The PDK used here is ASAP7 with modified .lib files: the timing, capacitance and power values were changed, while the .lef, .gds and wire RC files are unchanged. All results below are for the modified .lib, and differ from what the original PDK gives.

File: src/rtl/mem_access_unit.sv
// Load/store unit for the MEM stage: drives a single-outstanding bus transfer,
// formats load data and stalls the pipeline while the transfer is in flight.
module mem_access_unit #(
  parameter int TIMEOUT = 16
) (
  input  logic        clk,
  input  logic        reset_n,
  input  logic        valid_in,
  input  logic        mem_read_in,
  input  logic        mem_write_in,
  input  logic [2:0]  funct3_in,
  input  logic [31:0] addr_in,
  input  logic [31:0] wdata_in,
  output logic [31:0] read_data_out,
  output logic        stall_out,
  output logic        misaligned_out,
  output logic        fault_out,
  output logic        bus_req,
  output logic        bus_we,
  output logic [31:0] bus_addr,
  output logic [3:0]  bus_be,
  output logic [31:0] bus_wdata,
  input  logic        bus_ready,
  input  logic [31:0] bus_rdata,
  input  logic        bus_err,
  output logic [1:0]  state_dbg
);

  // Bus handshake: a transfer completes in the cycle bus_req and bus_ready are
  // both high; bus_we/addr/be/wdata stay constant from bus_req rising until then,
  // and bus_rdata/bus_err are only looked at in that completing cycle.

  typedef enum logic [1:0] {
    IDLE = 2'd0,
    BUSY = 2'd1,
    DONE = 2'd2
  } state_t;

  localparam logic [1:0] SZ_B = 2'd0;
  localparam logic [1:0] SZ_H = 2'd1;
  localparam logic [1:0] SZ_W = 2'd2;
  localparam logic [7:0] CNT_MAX = 8'(TIMEOUT - 1);

  state_t      state, state_n;
  logic [7:0]  cnt;
  logic [31:0] addr_q;
  logic [1:0]  size_q;
  logic        uns_q;
  logic        we_q;
  logic [31:0] wdata_q;

  logic [1:0]  size_c;
  logic        uns_c;
  logic        access_c;
  logic        mis_c;
  logic        start;
  logic        mis_set;
  logic        abort;
  logic        load_done;
  logic [31:0] lane;
  logic [31:0] load_data;
  logic [3:0]  be_c;
  logic [31:0] wdata_c;

  // Unused size encodings fall back to word accesses.
  always_comb begin
    size_c = SZ_W;
    uns_c  = 1'b0;
    case (funct3_in)
      3'b000: size_c = SZ_B;
      3'b001: size_c = SZ_H;
      3'b100: begin size_c = SZ_B; uns_c = 1'b1; end
      3'b101: begin size_c = SZ_H; uns_c = 1'b1; end
      default: begin size_c = SZ_W; uns_c = 1'b0; end
    endcase
  end

  assign access_c = valid_in & (mem_read_in | mem_write_in);
  assign mis_c    = ((size_c == SZ_H) & addr_in[0]) |
                    ((size_c == SZ_W) & (addr_in[1:0] != 2'b00));

  always_ff @(posedge clk or negedge reset_n) begin
    if (!reset_n) state <= IDLE;
    else          state <= state_n;
  end

  always_comb begin
    state_n   = state;
    start     = 1'b0;
    mis_set   = 1'b0;
    abort     = 1'b0;
    load_done = 1'b0;
    case (state)
      IDLE: begin
        if (access_c) begin
          if (mis_c) begin
            mis_set = 1'b1;
          end else begin
            start   = 1'b1;
            state_n = BUSY;
          end
        end
      end
      BUSY: begin
        if (bus_ready) begin
          state_n = DONE;
          if (bus_err) abort = 1'b1;
          else         load_done = ~we_q;
        end else if (cnt == CNT_MAX) begin
          state_n = DONE;
          abort   = 1'b1;
        end
      end
      DONE:    state_n = IDLE;
      default: state_n = IDLE;
    endcase
  end

  always_ff @(posedge clk or negedge reset_n) begin
    if (!reset_n) begin
      cnt            <= 8'd0;
      addr_q         <= 32'd0;
      size_q         <= 2'd0;
      uns_q          <= 1'b0;
      we_q           <= 1'b0;
      wdata_q        <= 32'd0;
      read_data_out  <= 32'd0;
      misaligned_out <= 1'b0;
      fault_out      <= 1'b0;
    end else begin
      misaligned_out <= mis_set;
      fault_out      <= abort;
      if (start) begin
        addr_q  <= addr_in;
        size_q  <= size_c;
        uns_q   <= uns_c;
        we_q    <= mem_write_in;
        wdata_q <= wdata_in;
        cnt     <= 8'd0;
      end else if ((state == BUSY) && !bus_ready) begin
        cnt <= cnt + 8'd1;
      end
      if (abort)          read_data_out <= 32'd0;
      else if (load_done) read_data_out <= load_data;
    end
  end

  // Shift the addressed byte/half down to bit 0 before extending.
  assign lane = bus_rdata >> {addr_q[1:0], 3'b000};

  always_comb begin
    load_data = lane;
    case (size_q)
      SZ_B:    load_data = uns_q ? {24'd0, lane[7:0]}  : {{24{lane[7]}}, lane[7:0]};
      SZ_H:    load_data = uns_q ? {16'd0, lane[15:0]} : {{16{lane[15]}}, lane[15:0]};
      default: load_data = lane;
    endcase
  end

  always_comb begin
    be_c    = 4'b1111;
    wdata_c = wdata_q;
    case (size_q)
      SZ_B: begin
        be_c    = 4'b0001 << addr_q[1:0];
        wdata_c = {4{wdata_q[7:0]}};
      end
      SZ_H: begin
        be_c    = 4'b0011 << addr_q[1:0];
        wdata_c = {2{wdata_q[15:0]}};
      end
      default: begin
        be_c    = 4'b1111;
        wdata_c = wdata_q;
      end
    endcase
  end

  // Reset clears state asynchronously, so bus_req drops with reset_n.
  assign bus_req   = (state == BUSY);
  assign bus_we    = bus_req & we_q;
  assign bus_addr  = bus_req ? {addr_q[31:2], 2'b00} : 32'd0;
  assign bus_be    = bus_req ? be_c : 4'd0;
  assign bus_wdata = bus_req ? wdata_c : 32'd0;
  assign stall_out = reset_n & (start | bus_req);
  assign state_dbg = state;

endmodule
File: config.mk
export PLATFORM = asap7
export DESIGN_NAME = mem_access_unit
export DESIGN_NICKNAME = d
export VERILOG_FILES = /design/src/rtl/mem_access_unit.sv
export SDC_FILE = /design/constraint.sdc
export NUM_CORES = 1
export LEC_CHECK = 0
export BC_NLDM_LIB_FILES = /design/modified/asap7sc7p5t_AO_RVT_FF_nldm_211120.lib /design/modified/asap7sc7p5t_INVBUF_RVT_FF_nldm_220122.lib /design/modified/asap7sc7p5t_OA_RVT_FF_nldm_211120.lib /design/modified/asap7sc7p5t_SIMPLE_RVT_FF_nldm_211120.lib /design/modified/asap7sc7p5t_SEQ_RVT_FF_nldm_220123.lib
export BUFFER_PORTS_ARGS = -buffer_cell BUFx3_ASAP7_75t_R
export CORE_UTILIZATION = 50
export CORNER = BC
export DETAILED_ROUTE_END_ITERATION = 6
export MAX_ROUTING_LAYER = M5
export PLACE_DENSITY = 0.86
export SYNTH_ARGS = -nofsm -noshare
export SYNTH_HDL_FRONTEND = slang
export SYNTH_SLANG_ARGS = --single-unit
File: constraint.sdc
# times in ps, capacitances in fF
create_clock -name clk -period 233 [get_ports clk]
set_input_delay 46.6 -clock clk [delete_from_list [all_inputs] [get_ports clk]]
set_output_delay 46.6 -clock clk [all_outputs]
set_load 0.5 [all_outputs]
File: asap7_excerpts/config.mk
# Some lines of asap7/config.mk
# The design's config.mk overrides what is set with ?=.
export DONT_USE_CELLS          = *x1p*_ASAP7* *xp*_ASAP7*
export DONT_USE_CELLS          += SDF* ICG*
export IO_PLACER_H             ?= M4
export IO_PLACER_V             ?= M5
export PLACE_DENSITY ?= 0.60
export MIN_ROUTING_LAYER       ?= M2
export MIN_CLK_ROUTING_LAYER   ?= M4
export MAX_ROUTING_LAYER       ?= M7
File: asap7_excerpts/tech.lef
# Some lines of asap7/lef/asap7_tech_1x_201209.lef
LAYER M2
  TYPE ROUTING ;
  DIRECTION HORIZONTAL ;
  WIDTH 0.018 ;
  PITCH 0.045 0.036 ;
END M2
LAYER M3
  TYPE ROUTING ;
  DIRECTION VERTICAL ;
  PITCH 0.036 ;
  WIDTH 0.018 ;
END M3
LAYER M4
  TYPE ROUTING ;
  DIRECTION HORIZONTAL ;
  PITCH 0.048 ;
  WIDTH 0.024 ;
END M4
LAYER M5
  TYPE ROUTING ;
  DIRECTION VERTICAL ;
  PITCH 0.048 ;
  WIDTH 0.024 ;
END M5
LAYER M6
  TYPE ROUTING ;
  DIRECTION HORIZONTAL ;
  PITCH 0.064 ;
  WIDTH 0.032 ;
END M6
LAYER M7
  TYPE ROUTING ;
  DIRECTION VERTICAL ;
  PITCH 0.064 ;
  WIDTH 0.032 ;
  TYPE ROUTING ;
  DIRECTION VERTICAL ;
END M7
# Some lines of asap7/lef/asap7sc7p5t_28_R_1x_220121a.lef
SITE asap7sc7p5t
  CLASS CORE ;
  SIZE 0.054 BY 0.270 ;
END asap7sc7p5t
File: asap7_excerpts/setRC.tcl
# Some lines of asap7/setRC.tcl
# Resistance in kohm and capacitance in fF, per um of wire. Final timing uses extracted values instead.
set_layer_rc -layer M2 -resistance 4.62311E-02 -capacitance 1.84542E-01
set_layer_rc -layer M3 -resistance 3.63251E-02 -capacitance 1.53955E-01
set_layer_rc -layer M4 -resistance 2.03083E-02 -capacitance 1.89434E-01
set_layer_rc -layer M5 -resistance 1.93005E-02 -capacitance 1.71593E-01
set_layer_rc -layer M6 -resistance 1.18619E-02 -capacitance 1.76146E-01
set_layer_rc -layer M7 -resistance 1.25311E-02 -capacitance 1.47030E-01
set_wire_rc -signal -resistance 3.23151E-02 -capacitance 1.73323E-01
set_wire_rc -clock -resistance 5.13971E-02 -capacitance 1.44549E-01
File: asap7_excerpts/modified/cells.lib
/* modified .lib (not the original values) */
/* An excerpt, not the whole library; the values are the modified ones that the flow read. It holds,
   for a selection of cell families, the type with the most instances after synthesis (run 1). It
   also covers part of the worst setup path after layout (run 1). Some of that path's arcs have
   their delay table, with only the index points near the path's slews and loads. Of an arc's
   conditions, only those that set its delay on the path are kept. Further tables are examples, with
   their first few index points only. All files have the units and conditions of the first. Other
   cells, attributes and tables are omitted. */
/* /design/modified/asap7sc7p5t_AO_RVT_FF_nldm_211120.lib (modified) */
library (asap7sc7p5t_AO_RVT_FF_nldm_211120) {
  delay_model : table_lookup;
  capacitive_load_unit (1,ff);
  leakage_power_unit : "1pW";
  time_unit : "1ps";
  voltage_unit : "1V";
  input_threshold_pct_fall : 50;
  input_threshold_pct_rise : 50;
  nom_voltage : 0.77;
  output_threshold_pct_fall : 50;
  output_threshold_pct_rise : 50;
  slew_lower_threshold_pct_fall : 10;
  slew_lower_threshold_pct_rise : 10;
  slew_upper_threshold_pct_fall : 90;
  slew_upper_threshold_pct_rise : 90;
  lu_table_template (delay_template_7x7_x1) {
    variable_1 : input_net_transition;
    variable_2 : total_output_net_capacitance;
  }
  power_lut_template (power_template_7x7_x1) {
    variable_1 : input_transition_time;
    variable_2 : total_output_net_capacitance;
  }
  cell (AO21x1_ASAP7_75t_R) {
    area : 0.08748;
    leakage_power () {
      value : 91.8569;
    }
    pin (Y) {
      direction : output;
      function : "(A1 * A2) + (B)";
      timing () {
        related_pin : "A1";
        timing_sense : positive_unate;
        timing_type : combinational;
        cell_rise (delay_template_7x7_x1) {
          index_1 ("5, 10, 20");
          index_2 ("0.72, 1.44");
          values ( \
            "12.6747, 15.0129", \
            "13.5772, 15.9192", \
            "15.0714, 17.4562" \
          );
        }
      }
      internal_power () {
        related_pin : "B";
        when : "(!A1 * !A2)";
        rise_power (power_template_7x7_x1) {
          index_1 ("5, 10, 20");
          index_2 ("0.72, 1.44");
          values ( \
            "0.102142, 0.106947", \
            "0.0972372, 0.101191", \
            "0.0943656, 0.0979498" \
          );
        }
      }
    }
    pin (A1) {
      direction : input;
      capacitance : 0.601408;
    }
    pin (A2) {
      direction : input;
      capacitance : 0.615148;
    }
    pin (B) {
      direction : input;
      capacitance : 0.615429;
    }
  }
}
/* /design/modified/asap7sc7p5t_INVBUF_RVT_FF_nldm_220122.lib (modified) */
library (asap7sc7p5t_INVBUF_RVT_FF_nldm_211120) {
  lu_table_template (delay_template_7x7_x1) {
    variable_1 : input_net_transition;
    variable_2 : total_output_net_capacitance;
  }
  cell (BUFx2_ASAP7_75t_R) {
    area : 0.0729;
    leakage_power () {
      value : 159.171;
    }
    pin (Y) {
      direction : output;
      function : "A";
    }
    pin (A) {
      direction : input;
      capacitance : 0.709762;
    }
  }
  cell (BUFx3_ASAP7_75t_R) {
    area : 0.08748;
    pin (Y) {
      direction : output;
      function : "A";
      timing () {
        related_pin : "A";
        timing_sense : positive_unate;
        timing_type : combinational;
        cell_rise (delay_template_7x7_x1) {
          index_1 ("10, 20");
          index_2 ("5.76, 11.52, 23.04, 46.08");
          values ( \
            "11.8351, 15.3909, 22.2812, 35.9424", \
            "13.6642, 17.1912, 24.0838, 37.7552" \
          );
        }
        cell_fall (delay_template_7x7_x1) {
          index_1 ("5, 10, 20, 40, 80");
          index_2 ("1.44, 2.88, 5.76, 11.52, 23.04, 46.08");
          values ( \
            "8.15745, 9.23642, 11.0564, 14.2709, 20.3519, 32.3428", \
            "9.23876, 10.3185, 12.134, 15.3497, 21.4399, 33.4362", \
            "11.3052, 12.3825, 14.2013, 17.4256, 23.511, 35.4946", \
            "14.3761, 15.5396, 17.4392, 20.7269, 26.8411, 38.8311", \
            "18.7049, 19.965, 21.9727, 25.3375, 31.4988, 43.5162" \
          );
        }
      }
    }
    pin (A) {
      direction : input;
      capacitance : 0.853021;
    }
  }
  cell (INVx1_ASAP7_75t_R) {
    area : 0.04374;
    leakage_power () {
      value : 52.5121;
    }
    pin (Y) {
      direction : output;
      function : "!A";
      timing () {
        related_pin : "A";
        timing_sense : negative_unate;
        timing_type : combinational;
        cell_rise (delay_template_7x7_x1) {
          index_1 ("5, 10, 20");
          index_2 ("0.72, 1.44");
          values ( \
            "4.83918, 6.67921", \
            "6.21629, 8.24607", \
            "8.16516, 10.8613" \
          );
        }
      }
    }
    pin (A) {
      direction : input;
      capacitance : 0.793111;
    }
  }
}
/* /design/modified/asap7sc7p5t_OA_RVT_FF_nldm_211120.lib (modified) */
library (asap7sc7p5t_OA_RVT_FF_nldm_211120) {
  lu_table_template (delay_template_7x7_x1) {
    variable_1 : input_net_transition;
    variable_2 : total_output_net_capacitance;
  }
  cell (OA211x2_ASAP7_75t_R) {
    area : 0.11664;
    leakage_power () {
      value : 125.252;
    }
    pin (Y) {
      direction : output;
      function : "(A1 * B * C) + (A2 * B * C)";
      timing () {
        related_pin : "B";
        timing_sense : positive_unate;
        timing_type : combinational;
        when : "(A1 * A2 * C)";
        cell_fall (delay_template_7x7_x1) {
          index_1 ("5, 10");
          index_2 ("1.44, 2.88");
          values ( \
            "18.411, 20.4839", \
            "19.5512, 21.6217" \
          );
        }
      }
    }
    pin (A1) {
      direction : input;
      capacitance : 0.519519;
    }
    pin (A2) {
      direction : input;
      capacitance : 0.547602;
    }
    pin (B) {
      direction : input;
      capacitance : 0.419536;
    }
    pin (C) {
      direction : input;
      capacitance : 0.429371;
    }
  }
}
/* /design/modified/asap7sc7p5t_SIMPLE_RVT_FF_nldm_211120.lib (modified) */
library (asap7sc7p5t_SIMPLE_RVT_FF_nldm_250407) {
  lu_table_template (delay_template_7x7) {
    variable_1 : input_net_transition;
    variable_2 : total_output_net_capacitance;
  }
  power_lut_template (power_template_7x7) {
    variable_1 : input_transition_time;
    variable_2 : total_output_net_capacitance;
  }
  cell (AND3x1_ASAP7_75t_R) {
    area : 0.08748;
    cell_leakage_power : 143.796;
    leakage_power () {
      value : 143.796;
    }
    pin (Y) {
      direction : output;
      function : "(A * B * C)";
      timing () {
        related_pin : "A";
        timing_sense : positive_unate;
        timing_type : combinational;
        cell_rise (delay_template_7x7) {
          index_1 ("5, 10, 20");
          index_2 ("0.72, 1.44");
          values ( \
            "17.9585, 20.8772", \
            "19.3902, 22.2927", \
            "22.2282, 25.1459" \
          );
        }
      }
    }
    pin (A) {
      direction : input;
      capacitance : 0.666388;
    }
    pin (B) {
      direction : input;
      capacitance : 0.624696;
    }
    pin (C) {
      direction : input;
      capacitance : 0.658325;
    }
  }
  cell (NAND2x1_ASAP7_75t_R) {
    area : 0.08748;
    cell_leakage_power : 103.692;
    leakage_power () {
      value : 103.692;
    }
    pin (Y) {
      direction : output;
      function : "(!A) + (!B)";
      timing () {
        related_pin : "A";
        timing_sense : negative_unate;
        timing_type : combinational;
        cell_rise (delay_template_7x7) {
          index_1 ("20, 40");
          index_2 ("0.72, 1.44, 2.88");
          values ( \
            "9.22072, 11.0182, 14.073", \
            "12.3694, 14.6795, 18.6598" \
          );
        }
      }
      timing () {
        related_pin : "B";
        timing_sense : negative_unate;
        timing_type : combinational;
        cell_fall (delay_template_7x7) {
          index_1 ("10, 20, 40");
          index_2 ("0.72, 1.44, 2.88");
          values ( \
            "4.66095, 6.03514, 8.2998", \
            "5.64485, 7.469, 10.3679", \
            "6.76039, 9.20843, 13.0429" \
          );
        }
      }
    }
    pin (A) {
      direction : input;
      capacitance : 1.13293;
    }
    pin (B) {
      direction : input;
      capacitance : 1.13458;
    }
  }
  cell (NOR2x1_ASAP7_75t_R) {
    area : 0.08748;
    cell_leakage_power : 78.4427;
    leakage_power () {
      value : 78.4427;
    }
    pin (Y) {
      direction : output;
      function : "(!A * !B)";
      timing () {
        related_pin : "A";
        timing_sense : negative_unate;
        timing_type : combinational;
        cell_rise (delay_template_7x7) {
          index_1 ("5, 10");
          index_2 ("0.72, 1.44, 2.88");
          values ( \
            "5.14832, 6.5817, 9.3852", \
            "6.07307, 7.5522, 10.3697" \
          );
        }
      }
      internal_power () {
        related_pin : "B";
        rise_power (power_template_7x7) {
          index_1 ("5, 10");
          index_2 ("0.72, 1.44");
          values ( \
            "0.477877, 0.488921", \
            "0.465598, 0.474757" \
          );
        }
      }
    }
    pin (A) {
      direction : input;
      capacitance : 1.15481;
    }
    pin (B) {
      direction : input;
      capacitance : 1.17044;
    }
  }
  cell (OR2x2_ASAP7_75t_R) {
    area : 0.08748;
    cell_leakage_power : 249.91;
    leakage_power () {
      value : 249.91;
    }
    pin (Y) {
      direction : output;
      function : "(A) + (B)";
      timing () {
        related_pin : "A";
        timing_sense : positive_unate;
        timing_type : combinational;
        cell_rise (delay_template_7x7) {
          index_1 ("5, 10, 20");
          index_2 ("1.44, 2.88, 5.76");
          values ( \
            "14.9979, 17.4709, 21.8307", \
            "16.6366, 19.1033, 23.4711", \
            "19.7252, 22.1918, 26.548" \
          );
        }
      }
    }
    pin (A) {
      direction : input;
      capacitance : 0.614307;
    }
    pin (B) {
      direction : input;
      capacitance : 0.612085;
    }
  }
  cell (TIEHIx1_ASAP7_75t_R) {
    area : 0.04374;
    cell_leakage_power : 1.72969;
    leakage_power () {
      value : 1.72969;
    }
    pin (H) {
      direction : output;
      function : "1";
    }
  }
  cell (XOR2x2_ASAP7_75t_R) {
    area : 0.16038;
    cell_leakage_power : 291.782;
    leakage_power () {
      value : 291.782;
    }
    pin (Y) {
      direction : output;
      function : "(A * !B) + (!A * B)";
      timing () {
        related_pin : "A";
        timing_sense : non_unate;
        timing_type : combinational;
        cell_rise (delay_template_7x7) {
          index_1 ("5, 10");
          index_2 ("1.44, 2.88, 5.76");
          values ( \
            "22.0626, 24.5318, 28.7351", \
            "23.4641, 25.9372, 30.1397" \
          );
        }
      }
    }
    pin (A) {
      direction : input;
      capacitance : 1.42403;
    }
    pin (B) {
      direction : input;
      capacitance : 1.54689;
    }
  }
}
/* /design/modified/asap7sc7p5t_SEQ_RVT_FF_nldm_220123.lib (modified) */
library (asap7sc7p5t_SEQ_RVT_FF_nldm_220123) {
  lu_table_template (delay_template_7x7) {
    variable_1 : input_net_transition;
    variable_2 : total_output_net_capacitance;
  }
  power_lut_template (passive_power_template_7x1) {
    variable_1 : input_transition_time;
  }
  cell (DFFASRHQNx1_ASAP7_75t_R) {
    area : 0.37908;
    leakage_power () {
      value : 221.178;
    }
    pin (QN) {
      direction : output;
      function : "IQN";
      timing () {
        related_pin : "CLK";
        timing_sense : non_unate;
        timing_type : rising_edge;
        cell_fall (delay_template_7x7) {
          index_1 ("10, 20");
          index_2 ("1.44, 2.88, 5.76");
          values ( \
            "44.9164, 51.6751, 61.9796", \
            "47.9081, 54.676, 64.9811" \
          );
        }
      }
    }
    pin (CLK) {
      direction : input;
      capacitance : 0.488057;
      internal_power () {
        when : "(!D * !RESETN * !SETN * !QN)";
        rise_power (passive_power_template_7x1) {
          index_1 ("5, 10, 20");
          values ( \
            "0.23415, 0.230762, 0.22748" \
          );
        }
      }
    }
    pin (D) {
      direction : input;
      capacitance : 0.604726;
    }
    pin (RESETN) {
      direction : input;
      capacitance : 0.778822;
    }
    pin (SETN) {
      direction : input;
      capacitance : 1.12953;
    }
    ff (IQN,IQNN) {
      clear : "!SETN";
      clocked_on : "CLK";
      next_state : "!D";
      preset : "!RESETN";
    }
  }
}
# results with the modified .lib
## Word-level counts from Yosys, hierarchy flattened

Index checks and enable logic that the tools add are counted.

| word-level totals | value |
|---|---|
| word-level logic and storage cells | 78 |
| bits of input ports | 106 |
| RAM bits | 0 |
| output and inout port bits | 107 |
| bits in latches | 0 |
| memories | 0 |
| register bits after elaboration | 112 |
| bits in read-only memories | 0 |

| operators by class | value |
|---|---|
| add/sub/neg operators | 1 |
| magnitude comparators | 0 |
| shifts and indexed selects | 3 |
| eq/ne operators | 11 |
| divide/modulo/power cells | 0 |
| reductions and logical operators | 12 |
| bitwise logic cells | 9 |
| muxes and demuxes | 32 |
| multipliers | 0 |

Operator list:

| kind | count |
|---|---|
| two-way mux 32 bit | 6 |
| one-hot mux 32 bit (2 select lines) | 2 |
| right shift 32 x 5 -> 32 bit | 1 |
| two-way mux 8 bit | 2 |
| two-way mux 1 bit | 14 |
| adder 8 x 1 -> 8 bit, second input constant | 1 |
| == test 8 x 4 -> 1 bit, second input constant | 1 |
| two-way mux 2 bit | 4 |
| one-hot mux 2 bit (2 select lines) | 2 |
| one-hot mux 4 bit (2 select lines) | 1 |
| == test 2 x 1 -> 1 bit, second input constant | 3 |
| == test 3 bit, second input constant | 2 |
| nonzero test 2 bit | 3 |
| OR reduction 2 bit | 3 |
| bitwise AND 1 bit | 5 |
| logical NOT 2 bit | 2 |
| two-way mux 4 bit | 1 |
| inequality test 2 bit, second input constant | 2 |
| left shift 1 x 2 -> 4 bit, first input constant | 1 |
| left shift 2 x 2 -> 4 bit, first input constant | 1 |
| == test 3 x 1 -> 1 bit, second input constant | 1 |
| logical NOT 3 bit | 1 |
| inequality test 3 x 1 -> 1 bit, second input constant | 1 |
| bitwise OR 1 bit | 3 |
| 5 further kinds | 5 |

## Logic depth before layout (Yosys ltp)

Gate-level depths: netlist (run 1).

| logic depth | value |
|---|---|
| depth in word-level cells | 11 |
| depth in mapped cells | 7 |

## Worst setup path after synthesis (run 1)

Ideal clock, no wire load.

| timing path | value |
|---|---|
| path kind | reg-to-reg |
| start point | register cnt[0] |
| end point | register cnt[7] |
| buffers on the path | 0 |
| setup time | 15.6 ps |
| setup slack | 11.2 ps |
| data arrival time | 206.1 ps |
| data required time | 217.4 ps |
| stages on the path, launching flop included | 6 |
| period minus slack after synthesis | 221.8 ps |
| cells stage by stage | DFFASRHQNx1 -> OR4x1 -> OR5x1 -> OR3x1 -> XOR2x2 -> AND2x4 |

| on the way | value |
|---|---|
| word-level cells in the longest chain between the ends | 3 |

RTL lines:

| element | RTL line | source |
|---|---|---|
| start, declared | 45 | `logic [7:0] cnt;` |
| start signal, assigned | 141 | `cnt <= cnt + 8'd1;` |
| adder 8 x 1 -> 8 bit | 141 |  |
| two-way mux 8 bit | 140 | `end else if ((state == BUSY) && !bus_ready) begin` |
| two-way mux 8 bit | 133 | `if (start) begin` |

Every way passes these cells. The select of a mux whose other input is x is not followed.
A chain may end at the register's enable or synchronous reset.

## Final worst setup path (run 1)

| timing path | value |
|---|---|
| start point | register size_q[1] |
| end point | output port bus_wdata[14] |

| on the way | value |
|---|---|
| word-level cells in the longest chain between the ends | 3 |
| elaborated cells between the ends (all ways) | 4 |

RTL lines:

| element | RTL line | source |
|---|---|---|
| start, declared | 47 | `logic [1:0] size_q;` |
| start signal, assigned | 135 | `size_q <= size_c;` |
| == test 2 x 1 -> 1 bit / logical NOT 2 bit (equally long branches) | 163 | `case (size_q)` |
| one-hot mux 32 bit (2 select lines) (*) | 163 |  |
| two-way mux 32 bit (*) | 184 | `assign bus_wdata = bus_req ? wdata_c : 32'd0;` |
| end, declared | 22 | `output logic [31:0] bus_wdata,` |

Mark *: on every way between the ends. The rest lies on a longest branch, timed or not.

## Cells and area after synthesis (run 1), for the excerpt's cell types

Cells by type:

| cell type | count | area of all instances (µm²) |
|---|---|---|
| DFFASRHQNx1 | 112 | 42.457 |
| AO21x1 | 98 | 8.573 |
| NOR2x1 | 70 | 6.124 |
| INVx1 | 68 | 2.974 |
| BUFx2 | 51 | 3.718 |
| OA211x2 | 44 | 5.132 |
| AND3x1 | 41 | 3.587 |
| NAND2x1 | 38 | 3.324 |
| OR2x2 | 13 | 1.137 |
| XOR2x2 | 2 | 0.321 |
| TIEHIx1 | 1 | 0.044 |
| types not in the excerpt (19) | 118 | 14.113 |
| total | 656 | 91.504 |

## Cell delays on the worst setup path of the routed design (run 1)

With extracted wires. A load is pins plus wire; the timer also models wire resistance, so a delay can differ from the table's value at that load.

| start of the path | value |
|---|---|
| path kind | reg-to-output |
| clock arrival at the launching flip-flop | 34.7 ps |

Arc by arc:

| cell type | pins | edge in and out | input wire delay (ps) | slew at the input (ps) | fanout | load capacitance (fF) | cell delay (ps) | output arrival (ps) |
|---|---|---|---|---|---|---|---|---|
| DFFASRHQNx1 | CLK->QN | rise->fall | 0.0 | 17.1 | 2 | 1.56 | 47.6 | 82.2 |
| BUFx3 | A->Y | fall->fall | 0.1 | 21.2 | 30 | 24.07 | 20.9 | 103.2 |
| NAND2x1 | A->Y | fall->rise | 6.9 | 38.1 | 1 | 0.89 | 12.6 | 122.7 |
| BUFx3 | A->Y | rise->rise | 0.0 | 13.0 | 24 | 21.87 | 20.4 | 143.1 |
| NAND2x1 | B->Y | rise->fall | 4.3 | 36.0 | 1 | 0.60 | 6.2 | 153.5 |
| OA211x2 | B->Y | fall->fall | 0.0 | 8.2 | 1 | 1.26 | 18.8 | 172.4 |
| BUFx3 | A->Y | fall->fall | 0.2 | 7.7 | 1 | 0.74 | 8.2 | 180.8 |

| at the end point | value |
|---|---|
| data arrival time | 180.9 ps |
| data required time | 186.4 ps |
| setup slack | 5.5 ps |

# results with the modified .lib
==> flow_summary.toml, run 1 <==
[finish]
nNetsFinal = 1072
syn_to_final_growth_pct = 29.6
diodes = 0
drive_gt1_share_pct = 37.3

[run_status]
status = "finished clean"

[power_and_ir_drop]
p_int_mw = 1.35
ir_drop_mv = 6.00
p_sw_share_pct = 43.7
p_comb_share_pct = 49.0
cellLeakagePower_nw = 94.3
power-per-cell-area_nw_per_um2 = 20200
p_sw_mw = 1.05
pwr-share-seq_pct = 34.4
p_total_mw = 2.39
clock_power_share_pct = 16.6

[timing]
slew_headroom_pct = 62.1
whs_ps = 13.9
rsz0062_at_grt = "no"
fin_crit_sh_pct = 97.6
setup-violations-final = 0
hold_viol = 0
drv_slew = 0
fin_crit_ps = 227
tightest_slew_ps = 121
setup_total_negative_slack_ps = 0
finalClockSkew_ps = 3.48
max_freq_mhz = 4400

[logic_synthesis]
postSynthCellCount = 656
synth_cell_type_count = 30
yosys_warnings = 1
ys_top_cells_by_area = "DFFASRHQNx1, AO21x1, NOR2x1"
yosysTopAreaCellShare_pct = 46.4
synth_xor_area_share_pct = 0.351
synthAdderAreaFrac_pct = 0
synth_top_area_cell = "DFFASRHQNx1"
avgSynthCellArea_um2 = 0.139
ys_seq_elements = 112
ys_seq_area_share_pct = 46.4
synth_comb_area_leader = "compound AO/OA/AOI/OAI gates"
netlist_area_um2 = 91.5
synth_simple_gate_area_share_pct = 19.8
synth_compound_area_share_pct = 26.0

[worst_setup_path]
setup.worst_path.class = "flop to output pin"
r2r_slack_ps = 11
cp_max_fo = 30
critPathLaunchType = "flop"
critPathArrivalTime_ps = 181
rr_endpoint = "read_data_out[17]$_DFFE_PN0P_"
required_ps = 186
critPathCaptureType = "output pin"
worstRegToRegCells = 5
regToRegStartpoint = "addr_q[1]$_DFFE_PN0P_"

[detailed_routing]
vias_per_cell = 6.96
wl_um = 2300
drc = 0
wl_per_cell_um = 2.15
num_vias = 7438
drt_iter0_drc = 357
ant_nets = 0
dr.pass1.iters = 4

[clock_tree]
cts_buffers = 9
clk_latency_ps = 35
clock_path_buffers = 2
cts_tree = "done"
clock-sinks = 112
cts_hold_buf = 0
cts_htree_levels = 3
cts-root-buf = "BUFx4"
clk_pin_slew_ps = 18

[floorplan]
num_rows = 49
core_um2 = 179
fp.dieW_um = 15.5
die_area_um2 = 241
initial_utilization_pct = 51.2
die_h_um = 15.5
ios = 213

[global_routing]
overflow = 0
first_global_vias = 6950
grt_first_pass_wirelength_um = 3500
grt_max_degree = 113
grt_usage_pct = 14.9

[min_path]
hold_path.class = "primary input to flop"
hold_depth = 2
worstHoldStart = "wdata_in[13]"
hold_end = "wdata_q[13]$_DFFE_PN0P_"

[job]
maxCapViolations = 0

[place]
io_buffers = 210
place_congestion = 0.634
place_hpwl_um = 1740
## synthesized netlist by cell type
cell type / n
AND4x1: 1
BUFx2: 51
AOI21x1: 1
AND2x2: 30
AO22x1: 23
OA211x2: 44
NAND2x1: 38
INVx2: 1
NOR2x1: 70
DFFASRHQNx1: 112
XOR2x2: 2
INVx1: 68
OR2x2: 13
TIEHIx1: 1
AND5x1: 1
OR5x1: 2
AO21x1: 98
AO32x1: 1
OA22x2: 1
TIELOx1: 1
AOI211x1: 8
AO211x2: 2
OAI21x1: 7
OA21x2: 11
AND2x4: 1
OR3x1: 6
AO31x2: 1
OR4x1: 2
AND3x1: 41
AO221x1: 18
## how the worst max path moves through the flow
| stage | endpoint | startpoint | slack [ps] |
|---|---|---|---|
| 2_1_floorplan | cnt[7]$_DFFE_PN0P_ | cnt[0]$_DFFE_PN0P_ | 11 |
| 3_3_place_gp | cnt[7]$_DFFE_PN0P_ | cnt[2]$_DFFE_PN0P_ | 18 |
| 3_5_place_dp | cnt[7]$_DFFE_PN0P_ | cnt[2]$_DFFE_PN0P_ | 15 |
| 4_1_cts | bus_be[2] | addr_q[0]$_DFFE_PN0P_ | 4 |
| 5_1_grt | bus_wdata[12] | size_q[1]$_DFFE_PN0P_ | 0.8 |
| 6_report | bus_wdata[14] | size_q[1]$_DFFE_PN0P_ | 6 |
## through the flow
step                      cells  setup slack [ps]  utilization [%]  area, µm²
after floorplan             768              11.2                -       96.4
after global routing       1069             0.823             66.4        119
after CTS                  1069              3.65             66.3        118
after detailed placement   1051              14.9             65.2        116
final                      1069              5.51             66.4        119
after global placement     1051              17.9             65.2        116
## cell families after synthesis
group	Yosys count
compound gates	215
buf+inv	120
xor+xnor	2
simple gates	205
other cells	2
flops	112
## routing by layer
metal  share of wire [%]  wire length (µm)  global-route usage (%)
M2                    32               744                    25.3
M3                    46              1050                    21.5
M4                    16               373                    5.17
M5                   5.5               127                    4.65
M6                     0                 0                       -
M7                     0                 0                       -
## power groups by stage
stage / Clock [mW] / Combinational (mW) / Sequential, mW
after floorplan: 0 / 0.794 / 0.825
after global placement: 0 / 1.15 / 0.831
after detailed placement: 0 / 1.16 / 0.834
after CTS: 0.398 / 1.17 / 0.823
after global routing: 0.417 / 1.23 / 0.834
final: 0.397 / 1.17 / 0.823
## repair_timing
action | in CTS | in global routing
pin swaps | 0 | 0
resized for setup | 0 | 3
cloned | 0 | 0
setup endpoints to repair | 17 | 19
setup buffers | 2 | 0
## flip-flops by register name (all words and copies together), names as in the netlist
| register | count |
|---|---|
| addr_q | 32 |
| cnt | 8 |
| fault_out | 1 |
| misaligned_out | 1 |
| read_data_out | 32 |
| size_q | 2 |
| state_dbg | 2 |
| uns_q | 1 |
| wdata_q | 32 |
| we_q | 1 |
## critical path, stage by stage, from the launching register on
cell,delay [ps]
DFFASRHQNx1,48
BUFx3,21
NAND2x1,13
BUFx3,20
NAND2x1,6
OA211x2,19
BUFx3,8
## layout make-up
class                           instances  area [µm²]
Clock buffer                           10        1.36
Clock inverter                          6       0.554
Inverter                               69        3.05
Multi-Input combinational cell        422        42.3
Tap cell                               98        2.86
Timing Repair Buffer                  238        21.0
Tie cell                              114        4.99
Fill cell                             985        60.0
Sequential cell                       112        42.5
## layout by cell type, fill, tap and decap left out, drive strengths merged
master and count:
AND4 1, XOR2 2, NAND2 38, INV 75, AO32 1, AND3 41, NOR2 70, AO21 98
OA21 11, OR2 13, AND2 31, AO31 1, OA22 1, OAI21 7, DFFASRHQN 112, OR4 2
OA211 44, BUF 248, TIEHI 112, OR5 2, OR3 6, AO221 18, AOI211 8, TIELO 2
AO22 23, AOI21 1, AO211 2, AND5 1
(Power assumes the default switching activity.)
==> run 2: changes to the inputs <==
Settings changed: ABC_AREA from default to 1, PLACE_DENSITY 0.86 to 0.85.
# results with the modified .lib
==> flow_summary.toml, run 2 <==
[logic_synthesis]
ys_top_cells_by_area = "DFFASRHQNx1, NAND2x1, NOR2x1"
synth_top_area_cell = "DFFASRHQNx1"
async_flop_share_pct = 100
avgSynthCellArea_um2 = 0.132
synth_cell_type_count = 29
yosysTopAreaCellShare_pct = 40.7
synth-main-ff-cell = "DFFASRHQNx1"
synth_most_common_cell = "NAND2x1"
synth_common_cells = "NAND2x1, NOR2x1, DFFASRHQNx1, INVx1, OAI21x1"
ys_seq_elements = 112
netlist_area_um2 = 104
postSynthCellCount = 793
ys_seq_area_share_pct = 40.7
yosys_warnings = 1

[min_path]
hold_path.class = "primary input to async pin"

[clock_tree]
clk_latency_ps = 36
clock_path_buffers = 2
clk_pin_slew_ps = 18
clock-sinks = 112
cts_tree = "done"
cts_buffers = 9
cts_htree_levels = 3
cts-root-buf = "BUFx4"

[power_and_ir_drop]
power-per-cell-area_nw_per_um2 = 20000
p_sw_mw = 1.28
pwr-share-seq_pct = 32.6
p_comb_share_pct = 51.4
ir_drop_mv = 6.86
p_sw_share_pct = 48.7
cellLeakagePower_nw = 103
clock_power_share_pct = 16.0
p_int_mw = 1.34

[worst_setup_path]
critPathLaunchType = "flop"
critPathCaptureType = "output pin"
cp_max_fo = 27
required_ps = 186
crit_path_max_incr_delay_ps = 44
cp_common_cell = "BUFx3"
crit_slowest_cell = "DFFASRHQNx1"
critPathArrivalTime_ps = 184
setup.worst_path.class = "flop to output pin"
crit_chain = "BUFx3 > INVx4 > NOR2x2 > BUFx4f > OA211x2 > BUFx3"

[detailed_routing]
drc = 0
num_vias = 7623
wl_per_cell_um = 1.89
vias_per_cell = 6.29
ant_nets = 0
dr.pass1.iters = 4
drt_iter0_drc = 181
wl_um = 2290

[finish]
diodes = 0
largestRegisters = "addr_q: 32 flops, read_data_out: 32 flops, wdata_q: 32 flops"
fill_cells = 1137
syn_to_final_growth_pct = 25.7
multi_input_area_um2 = 52.1
fin_util_pct = 63.6
regArea_um2 = 42.5
layout_commonest_cell = "BUFx3"
drive_gt1_share_pct = 34.1
final_cell_mix = "BUFx3, NAND2x1, NOR2x1"
final_cells = 1211
nNetsFinal = 1206

[timing]
max_freq_mhz = 4330
rsz0062_at_grt = "no"
finalClockSkew_ps = 4.16
setup_total_negative_slack_ps = 0
fin_crit_ps = 231
drv_slew = 0
setup-violations-final = 0
fin_crit_sh_pct = 99.1
slew_headroom_pct = 43.0
tightest_slew_ps = 182
whs_ps = 4.17
hold_viol = 0

[floorplan]
fp.dieW_um = 16.4
ios = 213
num_rows = 53
die_area_um2 = 271
core_um2 = 206
die_h_um = 16.4
initial_utilization_pct = 50.6

[global_routing]
overflow = 0
grt_max_degree = 108
grt_first_pass_wirelength_um = 3620
first_global_vias = 7287
grt_usage_pct = 13.7

[place]
placed_cells = 1188
place_hpwl_um = 1750
io_buffers = 210
place_congestion = 0.673

[job]
maxCapViolations = 0

[run_status]
status = "finished clean"
## run 2: cell types whose count changed after synthesis, moves of 29 or more
cell,before,now
NOR2x1,70,119
OA21x2,11,76
AO21x1,98,19
OA211x2,44,15
OAI21x1,7,80
INVx1,68,112
NAND2x1,38,138
AND3x1,41,0
## run 2: cell type report
type                    count  area share (%)
multi-input cells         510            39.7
flip-flops and latches    112            32.4
repair buffers            233            16.0
inverters                 120            4.18
tie cells                 114            3.80
well taps                 106            2.36
clock buffers              11            1.21
clock inverters             5           0.378
## run 2: final timing paths
check | to | slack, ps | start | cells past startpoint
setup reg to reg | read_data_out[21]$_DFFE_PN0P_ | 37 | addr_q[0]$_DFFE_PN0P_ | 7
max in group asynchronous | addr_q[5]$_DFFE_PN0P_ | 144 | reset_n | 3
min in group clk | uns_q$_DFFE_PN0P_ | 12 | funct3_in[2] | 3
setup / recovery | bus_be[2] | 2 | state_dbg[1]$_DFFE_PN0P_ | 6
hold / removal | read_data_out[18]$_DFFE_PN0P_ | 4 | reset_n | 2
hold reg to reg | wdata_q[13]$_DFFE_PN0P_ | 45 | wdata_q[13]$_DFFE_PN0P_ | 2
## run 2: repair_timing
item | in CTS | in global routing
setup buffers | 3 | 3
resized for setup | 1 | 8
hold buffers | 1 | 0
pin swaps | 0 | 1
hold endpoints to repair | 5 | 0
endpoints found under the setup margin | 6 | 27
cloned | 0 | 0
## run 2: power groups by stage
| stage | clock [mW] | combinational, mW | sequential, mW |
|---|---|---|---|
| floorplan | 0 | 0.998 | 0.847 |
| global placement | 0 | 1.30 | 0.866 |
| detailed placement | 0 | 1.32 | 0.868 |
| CTS | 0.422 | 1.34 | 0.853 |
| global route | 0.441 | 1.42 | 0.866 |
| finish | 0.419 | 1.35 | 0.853 |
## run 2: through the flow
stage	power (mW)	worst slack, ps	area [µm²]
after global routing	2.73	2.00	131
final	2.62	2.12	131
after CTS	2.61	1.50	131
after detailed placement	2.19	31.8	128
after global placement	2.17	33.2	128
after floorplan	1.84	50.9	109
## run 2: kinds of logic (layout without fill, tap and decap cells)
group / Yosys count / in the layout / synth area share (%)
AOI/OAI and AO/OA: 199 / 199 / 20.8
other: 2 / 114 / 0.0838
and+or+nand+nor: 309 / 309 / 28.7
xor gates and xnor gates: 2 / 2 / 0.307
DFF: 112 / 112 / 40.7
buffers and inverters: 169 / 369 / 9.37
## run 2: routing by layer
metal	wire length [µm]	global-route usage [%]	vias to the layer above
M1	-	-	2961
M2	798	23.8	4040
M3	1070	20.0	484
M4	285	3.88	138
M5	143	4.13	0
M6	0	-	0
M7	0	-	-
## run 2: worst max-delay path: cells and delay by family, from the launching register on
family	cells	cell delay, ps
buffers and inverters	4	43
AO/OA/AOI/OAI	1	31
flip-flops	1	44
AND/OR/NAND/NOR	1	11
==> run 3: changes to the inputs <==
Settings changed: MAX_ROUTING_LAYER M5 to default.
# results with the modified .lib
==> flow_summary.toml, run 3 (synthesis results as in run 2) <==
[run_status]
status = "complete, but fails checks"
violations = "setup timing"

[place]
io_buffers = 210
place_hpwl_um = 1750
place_congestion = 0.604

[global_routing]
grt_first_pass_wirelength_um = 3600
overflow = 0
grt_max_degree = 108
grt_usage_pct = 10.4
first_global_vias = 7165

[floorplan]
num_rows = 53
die_area_um2 = 271
fp.dieW_um = 16.4
initial_utilization_pct = 50.6
die_h_um = 16.4
ios = 213
core_um2 = 206

[power_and_ir_drop]
p_total_mw = 2.61
cellLeakagePower_nw = 103
power-per-cell-area_nw_per_um2 = 19900
ir_drop_mv = 6.32

[clock_tree]
cts_buffers = 9
clock-sinks = 112
cts_tree = "done"
cts_htree_levels = 3
clk_latency_ps = 34
cts-root-buf = "BUFx4"
clk_pin_slew_ps = 16
clock_path_buffers = 2

[detailed_routing]
wl_m3_um = 1070
dr.pass1.iters = 4
ant_nets = 0
m4_length_um = 286
wl_per_cell_um = 1.87
top_layer = "M5"
wirelength_m2_um = 794
wl_um = 2270
num_vias = 7745
drt_iter0_drc = 177
vias_per_cell = 6.40
drc = 0

[worst_setup_path]
worstRegToRegCells = 7
path_delay_family = "buffers and inverters"
required_ps = 186
crit_buf_inv = 5
crit_path_max_incr_delay_ps = 44
critPathArrivalTime_ps = 190
r2r_slack_ps = 27
setup.worst_path.class = "flop to output pin"
crit_slowest_cell = "DFFASRHQNx1"
regToRegStartpoint = "state_dbg[0]$_DFFE_PN0P_"
crit_chain = "BUFx3 > INVx4 > NOR2x2 > INVx2 > BUFx10 > NOR2x1 > BUFx3"
rr_endpoint = "wdata_q[19]$_DFFE_PN0P_"
critPathLaunchType = "flop"
cp_max_fo = 41
critPathCaptureType = "output pin"
cp_common_cell = "BUFx3"

[finish]
syn_to_final_growth_pct = 25.8
final_cell_mix = "BUFx3, NAND2x1, NOR2x1"
regArea_um2 = 42.5
diodes = 0
layout_commonest_cell = "BUFx3"
drive_gt1_share_pct = 34.7
nNetsFinal = 1206
fin_util_pct = 63.6
fill_cells = 1142
largestRegisters = "addr_q: 32 flops, read_data_out: 32 flops, wdata_q: 32 flops"
multi_input_area_um2 = 52.4

[min_path]
hold_path.class = "primary input to async pin"

[timing]
rsz0062_at_grt = "no"
setup-violations-final = 15
fin_ws_ps = -3.89
slew_headroom_pct = 48.8
tightest_slew_ps = 164
finalClockSkew_ps = 2.83
setup_total_negative_slack_ps = -34.4
hold_viol = 0
fin_crit_sh_pct = 102
fin_crit_ps = 237
max_freq_mhz = 4220
drv_slew = 0
whs_ps = 6.18

[job]
maxCapViolations = 0
[run 3: cell types whose count changed in the layout (fill, tap and decap cells not counted), moves of 2 or more]
cell,delta
NOR2x1,-5
BUFx6f,-2
BUFx3,+3
INVx6,-2
NOR2x2,+5
[run 3: repair_timing]
item / CTS / global route
setup buffers: 2 / 3
endpoints found under the hold margin: 5 / 0
gates resized for setup: 2 / 11
endpoints found under the setup margin: 6 / 29
hold buffers: 1 / 0
pin swaps: 0 / 1
[run 3: area by class of cell]
| class | instances | share of cell area (%) |
|---|---|---|
| Inverter | 120 | 4.19 |
| Multi-Input combinational cell | 510 | 39.9 |
| Tie cell | 114 | 3.80 |
| Tap cell | 106 | 2.35 |
| Timing Repair Buffer | 233 | 15.9 |
| Clock inverter | 3 | 0.189 |
| Sequential cell | 112 | 32.3 |
| Clock buffer | 13 | 1.35 |
[run 3: metrics by stage]
step | setup slack (ps) | cell area [µm²] | instances
floorplan | 50.9 | 109 | 905
global placement | 33.0 | 128 | 1189
detailed placement | 31.0 | 128 | 1189
CTS | 1.30 | 131 | 1208
global route | 0.0310 | 131 | 1211
finish | -3.89 | 131 | 1211
[run 3: worst max path at each step]
stage | startpoint | to | slack, ps | depth (start not counted)
final | state_dbg[1]$_DFFE_PN0P_ | bus_addr[21] | -4 | 7
after global routing | state_dbg[0]$_DFFE_PN0P_ | stall_out | 0.03 | 7
after CTS | state_dbg[0]$_DFFE_PN0P_ | bus_wdata[31] | 1 | 6
after detailed placement | size_q[0]$_DFFE_PN0P_ | bus_wdata[29] | 31 | 7
after global placement | size_q[0]$_DFFE_PN0P_ | bus_wdata[29] | 33 | 7
after floorplan | size_q[0]$_DFFE_PN0P_ | bus_wdata[29] | 51 | 6
[run 3: worst reg2reg max path: stages (launching register included)]
cell and delay (ps):
DFFASRHQNx1 54, BUFx3 13, NAND2x1 6, NOR2x1 7
OAI21x1 23, BUFx6f 19, NAND2x1 59, OA21x2 13
[run 3: routing by layer]
metal,global-route usage (%),vias up
M5,3.20,0
M7,0,-
M2,23.8,4176
M1,-,2961
M4,4.40,129
M3,19.8,479
M6,0,0
[run 3: where the power goes]
group / switching [mW] / internal (mW) / leakage [nW]
registers: 0.204 / 0.656 / 15.0
logic: 0.804 / 0.539 / 85.3
clock network: 0.250 / 0.156 / 3.05
total: 1.26 / 1.35 / 103
